## src/rtl/spi_master_ctrl_pkg.sv

```systemverilog
// Shared register map, bit positions and FSM state encoding for the SPI master controller.
package spi_ctrl_pkg;

  localparam logic [7:0] ADDR_CTRL   = 8'h00;
  localparam logic [7:0] ADDR_DIV    = 8'h01;
  localparam logic [7:0] ADDR_TXDATA = 8'h02;
  localparam logic [7:0] ADDR_RXDATA = 8'h03;
  localparam logic [7:0] ADDR_STATUS = 8'h04;

  localparam int CTRL_START   = 0;
  localparam int CTRL_MODE    = 1;
  localparam int CTRL_CS_HOLD = 2;

  localparam int STATUS_BUSY = 0;
  localparam int STATUS_DONE = 1;

  typedef enum logic [2:0] {
    IDLE,
    SETUP,
    SHIFT,
    HOLD,
    DONE
  } state_e;

endpackage

```

## src/rtl/spi_master_ctrl_if.sv

```systemverilog
// Register port plus SPI pins of the master controller.
// master = controller side, slave = register host / SPI target side.
interface spi_master_ctrl_if;
  logic [7:0] reg_addr;
  logic       reg_write;
  logic [7:0] reg_wdata;
  logic [7:0] reg_rdata;
  logic       ready;
  logic       cs_n;
  logic       sclk;
  logic       mosi;
  logic       miso;
  logic       mode;

  modport master (
    input  reg_addr, reg_write, reg_wdata, miso,
    output reg_rdata, ready, cs_n, sclk, mosi, mode
  );

  modport slave (
    output reg_addr, reg_write, reg_wdata, miso,
    input  reg_rdata, ready, cs_n, sclk, mosi, mode
  );
endinterface

```

## src/rtl/spi_master_ctrl_clk_div.sv

```systemverilog
// Half-period timer: emits a one-cycle tick every DIV+1 cycles, restarted by load_i.
// Tick is combinational from the counter register; no backpressure.
module spi_clk_div #(
  parameter int DIV_W = 8
) (
  input  logic             clk,
  input  logic             reset_n,
  input  logic             load_i,
  input  logic [DIV_W-1:0] div_i,
  output logic             tick_o
);

  logic [DIV_W-1:0] cnt_q;

  assign tick_o = (cnt_q == '0);

  always_ff @(posedge clk or negedge reset_n) begin
    if (!reset_n) begin
      cnt_q <= '0;
    end else if (load_i || tick_o) begin
      cnt_q <= div_i;
    end else begin
      cnt_q <= cnt_q - DIV_W'(1);
    end
  end

endmodule

```

## src/rtl/spi_master_ctrl.sv

```systemverilog
// Register-programmed SPI master: one DATA_W-bit full-duplex transfer per START, MSB first.
// Start write at t reaches DONE at t+1+(2*DATA_W+2)*(DIV+1); config writes ignored while busy (ready=0).
module spi_master_ctrl
  import spi_ctrl_pkg::*;
#(
  parameter int DIV_W  = 8,
  parameter int DATA_W = 8
) (
  input  logic               clk,
  input  logic               reset_n,
  spi_master_ctrl_if.master  bus
);

  localparam int HP_W = $clog2(2 * DATA_W);
  localparam logic [HP_W-1:0] LAST_HP = HP_W'(2 * DATA_W - 1);

  state_e            state_q;
  logic [DIV_W-1:0]  div_q;
  logic [DATA_W-1:0] tx_q;
  logic [DATA_W-1:0] tx_sh_q;
  logic [DATA_W-1:0] rx_sh_q;
  logic [DATA_W-1:0] rx_q;
  logic [HP_W-1:0]   hp_q;
  logic              mode_q;
  logic              cs_hold_q;
  logic              cs_n_q;
  logic              sclk_q;
  logic              done_q;
  logic [7:0]        rdata_q;

  logic              idle;
  logic              wr_ctrl;
  logic              wr_div;
  logic              wr_tx;
  logic              w1c;
  logic              start;
  logic              tick;
  logic [HP_W-1:0]   hp_d;
  logic              sclk_d;
  logic              rise;
  logic              fall;
  logic              done_d;
  logic [7:0]        rdata_d;

  assign idle    = (state_q == IDLE);
  assign wr_ctrl = bus.reg_write && (bus.reg_addr == ADDR_CTRL) && idle;
  assign wr_div  = bus.reg_write && (bus.reg_addr == ADDR_DIV) && idle;
  assign wr_tx   = bus.reg_write && (bus.reg_addr == ADDR_TXDATA) && idle;
  assign w1c     = bus.reg_write && (bus.reg_addr == ADDR_STATUS) && bus.reg_wdata[STATUS_DONE];
  assign start   = wr_ctrl && bus.reg_wdata[CTRL_START];

  // Even half-periods sit at the non-idle level, so mode 0 opens with a rise and mode 3 with a fall.
  assign hp_d   = (state_q == SHIFT) ? hp_q + HP_W'(1) : '0;
  assign sclk_d = mode_q ? hp_d[0] : ~hp_d[0];
  assign rise   = sclk_d & ~sclk_q;
  assign fall   = ~sclk_d & sclk_q;

  spi_clk_div #(.DIV_W(DIV_W)) u_clk_div (
    .clk    (clk),
    .reset_n(reset_n),
    .load_i (start),
    .div_i  (div_q),
    .tick_o (tick)
  );

  always_comb begin
    done_d = done_q;
    if (w1c) begin
      done_d = 1'b0;
    end
    if (state_q == DONE) begin
      done_d = 1'b1;
    end
  end

  always_comb begin
    rdata_d = '0;
    case (bus.reg_addr)
      ADDR_CTRL: begin
        rdata_d[CTRL_MODE]    = mode_q;
        rdata_d[CTRL_CS_HOLD] = cs_hold_q;
      end
      ADDR_DIV:    rdata_d = 8'(div_q);
      ADDR_TXDATA: rdata_d = 8'(tx_q);
      ADDR_RXDATA: rdata_d = 8'(rx_q);
      ADDR_STATUS: begin
        rdata_d[STATUS_BUSY] = ~idle;
        rdata_d[STATUS_DONE] = done_q;
      end
      default:     rdata_d = '0;
    endcase
  end

  always_ff @(posedge clk or negedge reset_n) begin
    if (!reset_n) begin
      state_q   <= IDLE;
      div_q     <= '0;
      tx_q      <= '0;
      tx_sh_q   <= '0;
      rx_sh_q   <= '0;
      rx_q      <= '0;
      hp_q      <= '0;
      mode_q    <= 1'b0;
      cs_hold_q <= 1'b0;
      cs_n_q    <= 1'b1;
      sclk_q    <= 1'b0;
      done_q    <= 1'b0;
      rdata_q   <= '0;
    end else begin
      rdata_q <= rdata_d;
      done_q  <= done_d;
      if (wr_div) begin
        div_q <= DIV_W'(bus.reg_wdata);
      end
      if (wr_tx) begin
        tx_q <= DATA_W'(bus.reg_wdata);
      end
      case (state_q)
        IDLE: begin
          if (wr_ctrl) begin
            mode_q    <= bus.reg_wdata[CTRL_MODE];
            cs_hold_q <= bus.reg_wdata[CTRL_CS_HOLD];
            sclk_q    <= bus.reg_wdata[CTRL_MODE];
            if (start) begin
              state_q <= SETUP;
              cs_n_q  <= 1'b0;
              tx_sh_q <= tx_q;
              rx_sh_q <= '0;
            end else begin
              cs_n_q <= cs_n_q | ~bus.reg_wdata[CTRL_CS_HOLD];
            end
          end
        end
        SETUP, SHIFT: begin
          if (tick) begin
            if ((state_q == SHIFT) && (hp_q == LAST_HP)) begin
              state_q <= HOLD;
            end else begin
              state_q <= SHIFT;
              hp_q    <= hp_d;
              sclk_q  <= sclk_d;
              if (rise) begin
                rx_sh_q <= {rx_sh_q[DATA_W-2:0], bus.miso};
              end
              // No shift before the first sample (mode 3 lead-in) nor after the last one (mode 0 tail).
              if (fall && (hp_d != '0) && (hp_d != LAST_HP)) begin
                tx_sh_q <= tx_sh_q << 1;
              end
            end
          end
        end
        HOLD: begin
          if (tick) begin
            state_q <= DONE;
            cs_n_q  <= ~cs_hold_q;
          end
        end
        DONE: begin
          rx_q    <= rx_sh_q;
          state_q <= IDLE;
        end
        default: state_q <= IDLE;
      endcase
    end
  end

  assign bus.reg_rdata = rdata_q;
  assign bus.ready     = idle;
  assign bus.cs_n      = cs_n_q;
  assign bus.sclk      = sclk_q;
  assign bus.mosi      = tx_sh_q[DATA_W-1];
  assign bus.mode      = mode_q;

endmodule

```

## src/flat_wrapper.sv

```systemverilog
// flat-port wrapper written by rule: the top's interface ports become plain ports
module spi_master_ctrl_flat import spi_ctrl_pkg::*;
#(
  parameter int DIV_W  = 8,
  parameter int DATA_W = 8
)
  (clk, reset_n, bus_reg_addr, bus_reg_write, bus_reg_wdata, bus_miso, bus_reg_rdata, bus_ready, bus_cs_n, bus_sclk, bus_mosi, bus_mode);
  spi_master_ctrl_if bus_i ();
  input  logic clk;
  input  logic reset_n;
  input wire logic [$bits(bus_i.reg_addr)-1:0] bus_reg_addr;
  input wire logic [$bits(bus_i.reg_write)-1:0] bus_reg_write;
  input wire logic [$bits(bus_i.reg_wdata)-1:0] bus_reg_wdata;
  input wire logic [$bits(bus_i.miso)-1:0] bus_miso;
  output wire logic [$bits(bus_i.reg_rdata)-1:0] bus_reg_rdata;
  output wire logic [$bits(bus_i.ready)-1:0] bus_ready;
  output wire logic [$bits(bus_i.cs_n)-1:0] bus_cs_n;
  output wire logic [$bits(bus_i.sclk)-1:0] bus_sclk;
  output wire logic [$bits(bus_i.mosi)-1:0] bus_mosi;
  output wire logic [$bits(bus_i.mode)-1:0] bus_mode;
  assign bus_i.reg_addr = bus_reg_addr;
  assign bus_i.reg_write = bus_reg_write;
  assign bus_i.reg_wdata = bus_reg_wdata;
  assign bus_i.miso = bus_miso;
  assign bus_reg_rdata = bus_i.reg_rdata;
  assign bus_ready = bus_i.ready;
  assign bus_cs_n = bus_i.cs_n;
  assign bus_sclk = bus_i.sclk;
  assign bus_mosi = bus_i.mosi;
  assign bus_mode = bus_i.mode;
  spi_master_ctrl #(.DIV_W(DIV_W), .DATA_W(DATA_W)) u_core (.clk(clk), .reset_n(reset_n), .bus(bus_i));
endmodule
```

## config.mk

```make
export PLATFORM = asap7
export DESIGN_NAME = spi_master_ctrl_flat
export DESIGN_NICKNAME = d
export VERILOG_FILES = /design/src/rtl/spi_master_ctrl_pkg.sv /design/src/rtl/spi_master_ctrl_if.sv /design/src/rtl/spi_master_ctrl_clk_div.sv /design/src/rtl/spi_master_ctrl.sv /design/src/flat_wrapper.sv
export SDC_FILE = /design/constraint.sdc
export NUM_CORES = 1
export LEC_CHECK = 0
export ABC_CLOCK_PERIOD_IN_PS = 451
export BUFFER_PORTS_ARGS = -buffer_cell BUFx2_ASAP7_75t_R
export CAP_MARGIN = 20
export CORE_ASPECT_RATIO = 1.2
export CORE_MARGIN = 1
export CORE_UTILIZATION = 40
export CORNER = TC
export DETAILED_ROUTE_END_ITERATION = 8
export PLACE_DENSITY = 0.61
export SLEW_MARGIN = 0
export SYNTH_ARGS = -nofsm -noshare
export SYNTH_HDL_FRONTEND = slang
export SYNTH_HIERARCHICAL = 1
export SYNTH_MINIMUM_KEEP_SIZE = 0
export SYNTH_SLANG_ARGS = --single-unit
```

## constraint.sdc

```tcl
# times in ps, capacitances in fF
create_clock -name clk -period 451 [get_ports clk]
set_input_delay 22.55 -clock clk [delete_from_list [all_inputs] [get_ports clk]]
set_output_delay 22.55 -clock clk [all_outputs]
set_load 2 [all_outputs]
```

==> results of run 1 <==
[final cells by class]
type	instances	area [µm²]	area share, %
multi-input cells	228	23.7	37.4
clock buffers	13	1.71	2.69
tie cells	68	2.97	4.70
well taps	92	2.68	4.24
clock inverters	2	0.160	0.253
flip-flops and latches	68	25.8	40.7
repair buffers	52	3.82	6.03
inverters	58	2.55	4.03
[kinds of logic after synthesis]
kind of cell | count (synthesis)
AO/OA/AOI/OAI | 107
other | 2
AND/OR/NAND/NOR | 114
buffers and inverters | 78
flip-flops | 68
XOR/XNOR | 7
[sequential cells by signal, indices dropped and copies added, names as in the netlist]
register,flops
u_core/done_q,1
u_core/cs_hold_q,1
u_core/hp_q,4
u_core/tx_sh_q,8
u_core/u_clk_div/cnt_q,8
u_core/bus.reg_rdata,8
u_core/bus.cs_n,1
u_core/rx_q,8
u_core/state_q,3
u_core/bus.mode,1
u_core/rx_sh_q,8
u_core/tx_q,8
u_core/bus.sclk,1
u_core/div_q,8
[power by group through the flow]
stage               combinational [mW]  sequential, mW  clock [mW]
CTS                              0.243           0.210       0.137
floorplan                        0.218           0.205           0
finish                           0.243           0.210       0.135
global placement                 0.238           0.214           0
detailed placement               0.239           0.214           0
global route                     0.256           0.212       0.143
[per-layer routing]
metal	wire length (µm)	global-route usage (%)
M6	0	0
M5	26	2.61
M4	74	1.46
M3	514	14.2
M2	432	17.5
M7	0	0
[worst register-to-register path: stages, from the launching register on]
cell	delay, ps
DFFASRHQNx1	78
AND4x1	65
AND2x2	39
INVx1	24
AO211x2	32
NOR2x1	34
AND4x2	56
AO32x1	29
[worst min path at each step]
stage	from	endpoint	slack, ps	cells past startpoint
2_1_floorplan	reset_n	u_core/bus.cs_n	-4	0
3_3_place_gp	reset_n	u_core/cs_hold_q	34	1
3_5_place_dp	reset_n	u_core/cs_hold_q	34	1
4_1_cts	bus_reg_addr[2]	u_core/bus.reg_rdata[1]	1	4
5_1_grt	bus_reg_addr[2]	u_core/bus.reg_rdata[1]	1	4
6_report	bus_reg_addr[2]	u_core/bus.reg_rdata[1]	3	4
[repair_timing]
item / 4_1_cts / 5_1_grt
setup endpoints to repair: 0 / 0
hold buffers: 18 / 0
hold endpoints to repair: 34 / 0
[layout by cell type, fill, tap and decap left out, types with 3 or more instances in the layout]
cell,instances
DFFASRHQNx1,68
TIEHIx1,68
INVx1,57
BUFx2,50
NAND2x1,48
OA21x2,39
AO21x1,18
OA211x2,17
AO32x1,16
AND3x1,13
AND2x2,12
BUFx4,9
NOR2x1,8
OR4x1,8
OR3x1,6
XNOR2x2,5
AOI21x1,5
OR5x1,4
OR2x2,4
BUFx10,3
AND4x1,3
OAI21x1,3
[cell usage after synthesis, types with 2 or more instances]
master | number | area share [%]
AND2x2 | 12 | 2.0
OR3x1 | 6 | 0.98
NOR2x1 | 8 | 1.3
BUFx6f | 2 | 0.54
OA21x2 | 39 | 7.4
AND4x2 | 2 | 0.43
OR4x1 | 8 | 1.5
AND3x1 | 13 | 2.1
AOI211x1 | 2 | 0.65
XNOR2x2 | 5 | 1.5
TIEHIx1 | 2 | 0.16
BUFx3 | 2 | 0.33
BUFx2 | 16 | 2.2
AO32x1 | 16 | 3.5
NAND2x1 | 48 | 7.8
OR2x2 | 4 | 0.65
DFFASRHQNx1 | 68 | 48
AO21x1 | 18 | 2.9
OA211x2 | 17 | 3.7
INVx1 | 57 | 4.6
AND5x1 | 2 | 0.43
AOI21x1 | 5 | 1.1
OAI21x1 | 3 | 0.65
OR5x1 | 4 | 0.87
AND4x1 | 3 | 0.57
OA22x2 | 2 | 0.54
==> run_results.csv, run 1 <==
group,metric,value,unit
global_routing,grt_usage,7.31,%
global_routing,grt_pass1_vias,3518,
cells_and_area,area_growth,17.9,%
place,dp_hpwl,772,µm
cells_and_area,drive_above_1_share,31.9,%
yosys,ys_seq_elements,68,
setup_path,setup.worst_path.start,"u_core/u_clk_div/cnt_q[0]",
yosys,async_flop_share,100,%
setup_path,worstSetupEndpointType,"flop",
place,post-place-cells,548,
setup_path,reg2reg_slack,77,ps
timing,fmax,2670,MHz
timing,final.period_utilization,83.0,%
drt,dr.first_iter.drc_count,107,
setup_path,worstPathRequired,495,ps
clock_network,cts_resized,0,
setup_path,worst_setup_path_start_kind,"flop",
place,port_buffers,32,
setup_path,path_delay_family,"simple AND/OR/NAND/NOR gates",
yosys,seq_area_frac_synth,48.0,%
setup_path,r2r_start,"u_core/u_clk_div/cnt_q[0]",
setup_path,worstPathArrival,418,ps
pwr,swShare,36.7,%
pwr,finalPower,0.587,mW
setup_path,crit_cells,7,
timing,worst_pin_slew,191,ps
timing,finalMaxSlewViolations,0,
run,max-cap-violations,0,
pwr,p_sw,0.215,mW
timing,setup_slack,76.8,ps
drt,vias,3768,
die,die_area,185,µm²
place,placed_area,60.2,µm²
pwr,p_seq_share,35.7,%
setup_path,crit_slowest_cell,"DFFASRHQNx1",
yosys,synth-simple-area-share,19.8,%
clock_network,clock-sinks,68,
cells_and_area,final_area,63.3,µm²
global_routing,grt_pass1_wl,1.74,mm
yosys,avgSynthCellArea,0.143,µm²
clock_network,post-cts-setup-buffer-count,0,
setup_path,cpPeakStageDelay,78,ps
yosys,synthesis.area,53.7,µm²
yosys,synth_xor_area_share,2.12,%
pwr,leakagePower,44.7,nW
setup_path,cp_max_fo,10,
cells_and_area,fin_cells,581,
die,core_area,131,µm²
timing,slew_headroom,40.4,%
place,post-place-ws,81.5,ps
clock_network,cts_tree,"done",
setup_path,path_class,"flop to flop",
cells_and_area,layout.nets,505,
yosys,synth_cells,376,
min_path,hp-class,"primary input to flop",
pwr,p_comb_share,41.3,%
cells_and_area,diodes,0,
yosys,synth_comb_area_leader,"compound AO/OA/AOI/OAI gates",
pwr,intPower,0.372,mW
yosys,synth.distinct_cells,38,
timing,hold_slack,2.50,ps
die,rows,46,
yosys,synth_fa_ha_area_share,0,%
status,status,"finished clean",
pwr,p_clk_share,23.0,%
place,gp_congestion,0.545,
clock_network,ctsLongestPathBuffers,2,
setup_path,critPathCapture,"u_core/rx_sh_q[0]",
drt,drc,0,
timing,rsz0062_at_grt,"no",
pwr,power.density,9280,nW/µm²
clock_network,cts-root-buf,"BUFx4",
yosys,synth_compound_area_share,22.1,%
die,ios,33,
pwr,ir_drop,3.69,mV
clock_network,h-tree-depth,3,
timing,finalCriticalPeriod,374,ps
timing,final-setup-viol-count,0,
yosys,ys.flop_type,"DFFASRHQNx1",
clock_network,cts_made_buffers,9,
timing,final-hold-violation-count,0,
drt,viasPerCell,6.49,
setup_path,worstPathBufferInverterCount,1,
setup_path,rr_worst_depth,7,
yosys,yosys_warnings,34,
global_routing,grt-ovfl-total,0,
setup_path,rr_endpoint,"u_core/rx_sh_q[0]",
drt,wl_per_cell,1.80,µm
global_routing,grt_max_degree,54,
cells_and_area,final_core_util,48.4,%
timing,tns,0,ps
clock_network,path_clk_slew,23,ps
cells_and_area,fillers,692,
setup_path,cp_cell_sequence,"AND4x1 -> AND2x2 -> INVx1 -> AO211x2 -> NOR2x1 -> AND4x2 -> AO32x1",
drt,wirelength,1.05,mm
die,initial_core_util,41.1,%
clock_network,clkLatencyLatePin,63,ps
drt,ant_nets,0,
die,dieWidth,12.6,µm
drt,firstDrtPassIters,3,
die,die_h,14.7,µm
timing,clock-skew-final,4.20,ps
Note: power is estimated with default switching activity, not from simulation.
==> run 2: changes to the inputs <==
--- a/config.mk
+++ b/config.mk
@@ -5,7 +5,7 @@
 export SDC_FILE = /design/constraint.sdc
 export NUM_CORES = 1
 export LEC_CHECK = 0
-export ABC_CLOCK_PERIOD_IN_PS = 451
+export ABC_CLOCK_PERIOD_IN_PS = 350
 export BUFFER_PORTS_ARGS = -buffer_cell BUFx2_ASAP7_75t_R
 export CAP_MARGIN = 20
 export CORE_ASPECT_RATIO = 1.2
==> constraint.sdc (replaced) <==
# times in ps, capacitances in fF
create_clock -name clk -period 350 [get_ports clk]
set_input_delay 17.5 -clock clk [delete_from_list [all_inputs] [get_ports clk]]
set_output_delay 17.5 -clock clk [all_outputs]
set_load 2 [all_outputs]
==> run 2 against run 1 <==
  * Maximum frequency grew 13%
  * Die area is the same
  * Power grew 30%
  * Core utilization grew 0.69 points
  * Flip-flop and latch count is the same
  * Sequential power grew 27%
  * Clock skew grew 0.097 ps
  * Via count grew 0.74%
==> run_results.csv, run 2 (synthesis gave the netlist of run 1 again) <==
group,metric,value,unit
setup_path,r2r_start,"u_core/state_q[0]",
place,post-place-cells,558,
setup_path,path_delay_family,"flip-flops",
place,dp_hpwl,825,µm
cells_and_area,diodes,0,
drt,wl_per_cell,1.85,µm
global_routing,grt_usage,7.46,%
timing,hold_slack,1.44,ps
drt,dr.first_iter.drc_count,96,
min_path,hp-class,"primary input to async pin",
clock_network,path_clk_slew,25,ps
setup_path,worstPathRequired,408,ps
die,rows,46,
clock_network,h-tree-depth,3,
clock_network,cts_made_buffers,9,
clock_network,cts_tree,"done",
timing,finalMaxSlewViolations,0,
setup_path,crit_slowest_cell,"DFFASRHQNx1",
global_routing,grt_max_degree,42,
setup_path,path_class,"flop to flop",
place,post-place-ws,27.6,ps
pwr,finalPower,0.764,mW
clock_network,ctsLongestPathBuffers,2,
die,ios,33,
setup_path,worstPathArrival,388,ps
cells_and_area,layout_common_cells,"DFFASRHQNx1, TIEHIx1, INVx1, BUFx2, NAND2x1",
drt,ant_nets,0,
clock_network,cts_hold_buf,19,
timing,clock-skew-final,4.30,ps
die,initial_core_util,41.1,%
cells_and_area,fin_cells,594,
cells_and_area,layout.nets,517,
global_routing,grt_pass1_wl,1.75,mm
die,die_area,185,µm²
die,dieWidth,12.6,µm
timing,finalCriticalPeriod,330,ps
clock_network,post-cts-setup-buffer-count,0,
clock_network,cts_resized,0,
global_routing,grt-ovfl-total,0,
timing,worst_pin_slew,193,ps
setup_path,cpPeakStageDelay,93,ps
status,status,"finished clean",
global_routing,grt_pass1_vias,3487,
setup_path,cp_cell_sequence,"XOR2x2 -> AND2x2 -> OA211x2 -> OR4x2 -> AO32x1",
cells_and_area,drive_above_1_share,33.7,%
timing,fmax,3030,MHz
timing,rsz0062_at_grt,"no",
pwr,leakagePower,46.1,nW
place,port_buffers,32,
setup_path,setup.worst_path.start,"u_core/state_q[0]",
drt,wirelength,1.10,mm
die,die_h,14.7,µm
place,gp_congestion,0.559,
setup_path,cp_max_fo,11,
timing,slew_headroom,39.7,%
timing,final.period_utilization,94.2,%
timing,setup_slack,20.3,ps
clock_network,cts-root-buf,"BUFx4",
drt,drc,0,
setup_path,worstSetupEndpointType,"flop",
timing,final-hold-violation-count,0,
drt,vias,3796,
setup_path,worstPathBufferInverterCount,0,
drt,viasPerCell,6.39,
run,max-cap-violations,0,
clock_network,clock-sinks,68,
pwr,ir_drop,4.43,mV
cells_and_area,area_growth,19.6,%
pwr,power.density,11900,nW/µm²
setup_path,worst_setup_path_start_kind,"flop",
clock_network,clkLatencyLatePin,64,ps
timing,final-setup-viol-count,0,
drt,firstDrtPassIters,3,
timing,tns,0,ps
die,core_area,131,µm²
[run 2: cell types whose count changed in the layout (fill, tap and decap cells not counted), moves of 2 or more]
cell    change
BUFx3       +9
INVx5       +3
BUFx10      -2
BUFx2       +2
[run 2: final cells by class]
cell class,instances,area (µm²)
well taps,92,2.68
multi-input cells,228,23.7
repair buffers,64,4.90
flip-flops and latches,68,25.8
inverters,58,2.55
clock buffers,10,1.12
clock inverters,6,0.569
fillers,714,66.5
tie cells,68,2.97
[run 2: path summary, 6_finish.rpt]
| kind | slack [ps] | endpoint | cells after the start |
|---|---|---|---|
| setup reg to reg | 20 | u_core/rx_sh_q[6] | 5 |
| setup / recovery | 20 | u_core/rx_sh_q[6] | 5 |
| hold reg to reg | 56 | u_core/done_q | 1 |
| min in group clk | 7 | u_core/rx_sh_q[0] | 4 |
| max in group asynchronous | 242 | u_core/rx_sh_q[5] | 3 |
| hold / removal | 1 | u_core/tx_sh_q[6] | 2 |
[run 2: routing by layer]
layer  wire [µm]  global-route usage, %
M7             0                      0
M6             0                      0
M5            25                   2.03
M4            63                   2.10
M3           568                   15.8
M2           441                   16.4
[run 2: report_power, final]
part	internal, mW	switching, mW	total (mW)
registers	0.233	0.0324	0.266
logic	0.164	0.172	0.336
clock network	0.0678	0.0938	0.162
[run 2: through the flow]
step | cell area [µm²] | utilization [%]
global route | 64.2 | 49.1
finish | 64.2 | 49.1
CTS | 64.2 | 49.1
floorplan | 56.6 | -
detailed placement | 61.1 | 46.7
global placement | 61.1 | 46.7
==> run 3: changes to the inputs <==
--- a/config.mk
+++ b/config.mk
@@ -5,13 +5,14 @@
 export SDC_FILE = /design/constraint.sdc
 export NUM_CORES = 1
 export LEC_CHECK = 0
-export ABC_CLOCK_PERIOD_IN_PS = 350
+export ABC_CLOCK_PERIOD_IN_PS = 370
 export BUFFER_PORTS_ARGS = -buffer_cell BUFx2_ASAP7_75t_R
 export CAP_MARGIN = 20
 export CORE_ASPECT_RATIO = 1.2
 export CORE_MARGIN = 1
 export CORE_UTILIZATION = 40
 export CORNER = TC
+export CTS_BUF_LIST = BUFx16f_ASAP7_75t_R
 export DETAILED_ROUTE_END_ITERATION = 8
 export PLACE_DENSITY = 0.61
 export SLEW_MARGIN = 0
==> constraint.sdc (replaced) <==
# times in ps, capacitances in fF
create_clock -name clk -period 370 [get_ports clk]
set_input_delay 18.5 -clock clk [delete_from_list [all_inputs] [get_ports clk]]
set_output_delay 18.5 -clock clk [all_outputs]
set_load 2 [all_outputs]
==> run 3 against run 2 <==
  * First-iteration DRC count increased by 41%
  * Wire length decreased by 2.7%
  * Register-to-register slack better by 23 ps
  * Final area up 0.77%
  * Maximum frequency rose by 0.88%
  * Combinational power is 6.0% lower
  * Sequential power fell by 5%
  * Flip-flop and latch count unchanged
  * Clock skew about the same
  * Core utilization increased by 0.38 points
  * Hold slack better by 1.3 ps
  * Critical path type unchanged
==> run_results.csv, run 3 (synthesis gave the netlist of run 1 again) <==
group,metric,value,unit
setup_path,worstPathArrival,354,ps
setup_path,rr_endpoint,"u_core/tx_q[6]",
cells_and_area,final_core_util,49.5,%
clock_network,clock-sinks,68,
die,core_area,131,µm²
clock_network,path_clk_slew,10,ps
cells_and_area,fin_cells,578,
place,gp_congestion,0.553,
place,port_buffers,32,
setup_path,setup.worst_path.start,"u_core/state_q[0]",
setup_path,rr_worst_depth,7,
cells_and_area,layout_common_cells,"DFFASRHQNx1, TIEHIx1, INVx1, NAND2x1, BUFx2",
drt,vias,3768,
place,post-place-cells,557,
timing,final-setup-viol-count,0,
timing,clock-skew-final,4.25,ps
die,dieWidth,12.6,µm
drt,dr_wl_m3,526,µm
pwr,power.density,12800,nW/µm²
die,ios,33,
timing,hold_slack,2.76,ps
min_path,hp-class,"primary input to flop",
drt,dr_wl_m4,70,µm
global_routing,grt_pass1_wl,1.69,mm
drt,viasPerCell,6.52,
drt,dr.first_iter.drc_count,135,
timing,finalMaxSlewViolations,0,
setup_path,cp_max_fo,16,
clock_network,cts-root-buf,"BUFx16f",
setup_path,worstSetupEndpointType,"flop",
setup_path,r2r_start,"u_core/state_q[0]",
cells_and_area,drive_above_1_share,31.3,%
clock_network,clkLatencyLatePin,48,ps
drt,wirelength,1.07,mm
timing,final-hold-violation-count,0,
global_routing,grt_pass1_vias,3366,
global_routing,grt-ovfl-total,0,
place,dp_hpwl,785,µm
timing,rsz0062_at_grt,"no",
cells_and_area,diodes,0,
timing,final.period_utilization,88.3,%
clock_network,cts_made_buffers,9,
clock_network,post-cts-setup-buffer-count,0,
global_routing,grt_usage,7.24,%
pwr,leakagePower,47.9,nW
timing,slew_headroom,46.9,%
die,die_area,185,µm²
setup_path,reg2reg_slack,43,ps
timing,tns,0,ps
drt,wl_per_cell,1.85,µm
global_routing,grt_max_degree,36,
cells_and_area,area_growth,20.5,%
timing,worst_pin_slew,170,ps
clock_network,h-tree-depth,3,
pwr,ir_drop,4.71,mV
die,rows,46,
setup_path,critPathCapture,"u_core/tx_q[6]",
drt,ant_nets,0,
setup_path,worstPathRequired,397,ps
cells_and_area,layout.nets,504,
clock_network,cts_tree,"done",
drt,drc,0,
drt,m2Wirelength,440,µm
die,die_h,14.7,µm
timing,fmax,3060,MHz
clock_network,ctsLongestPathBuffers,2,
die,initial_core_util,41.1,%
drt,firstDrtPassIters,3,
setup_path,worst_setup_path_start_kind,"flop",
setup_path,path_class,"flop to flop",
timing,finalCriticalPeriod,327,ps
run,max-cap-violations,0,
status,status,"finished clean",
-- run 3: cell types whose count changed in the layout (fill, tap and decap cells not counted), sizes merged --
cell  change
INV       -2
BUF      -14
-- run 3: repair_timing --
action | 4_1_cts | 5_1_grt
endpoints found under the hold margin | 13 | 0
resized for setup | 0 | 0
setup endpoints to repair | 0 | 0
hold buffers | 8 | 0
-- run 3: critical path, cell delays in order (launching register included) --
cell         delay [ps]
DFFASRHQNx1          64
BUFx3                32
NAND3x1              16
INVx2                27
NAND2x1              16
OR4x1                91
NAND2x1              29
OA21x2               26
-- run 3: cell type report --
| cell class | instances | area (µm²) |
|---|---|---|
| repair buffers | 51 | 3.94 |
| well taps | 92 | 2.68 |
| inverters | 58 | 2.55 |
| clock buffers | 9 | 2.89 |
| tie cells | 68 | 2.97 |
| fillers | 699 | 66.0 |
| flip-flops and latches | 68 | 25.8 |
| clock inverters | 4 | 0.262 |
| multi-input cells | 228 | 23.7 |
-- run 3: worst min path at each step --
stage	endpoint	slack (ps)	start	depth (start not counted)
floorplan	u_core/bus.cs_n	-8	reset_n	0
global placement	u_core/rx_sh_q[0]	46	bus_miso	2
detailed placement	u_core/rx_sh_q[0]	46	bus_miso	2
CTS	u_core/bus.mode	0.2	bus_reg_wdata[1]	2
global route	u_core/tx_q[2]	2	bus_reg_wdata[2]	2
finish	u_core/tx_q[2]	3	bus_reg_wdata[2]	2
-- run 3: through the flow --
step	worst slack (ps)	total power, mW	instance area [µm²]
2_1_floorplan	40.2	0.515	56.6
3_3_place_gp	51.8	0.566	61.0
3_5_place_dp	47.7	0.568	61.0
4_1_cts	45.4	0.833	64.7
5_1_grt	33.2	0.859	64.7
6_report	43.2	0.831	64.7
-- run 3: power by group --
part / internal, mW / total, mW / leakage, nW / switching, mW
Clock: 0.170 / 0.263 / 4.86 / 0.0935
Sequential: 0.223 / 0.252 / 11.5 / 0.0284
Combinational: 0.153 / 0.316 / 31.5 / 0.163
Total: 0.546 / 0.831 / 47.9 / 0.285
-- run 3: routing by layer --
metal / GRT usage, % / share of wire [%] / vias up
M1: - / - / 1428
M2: 16.9 / 41 / 2161
M3: 14.2 / 49 / 152
M4: 1.82 / 6.6 / 27
M5: 2.57 / 2.7 / 0
M6: 0 / 0 / 0
M7: 0 / 0 / -
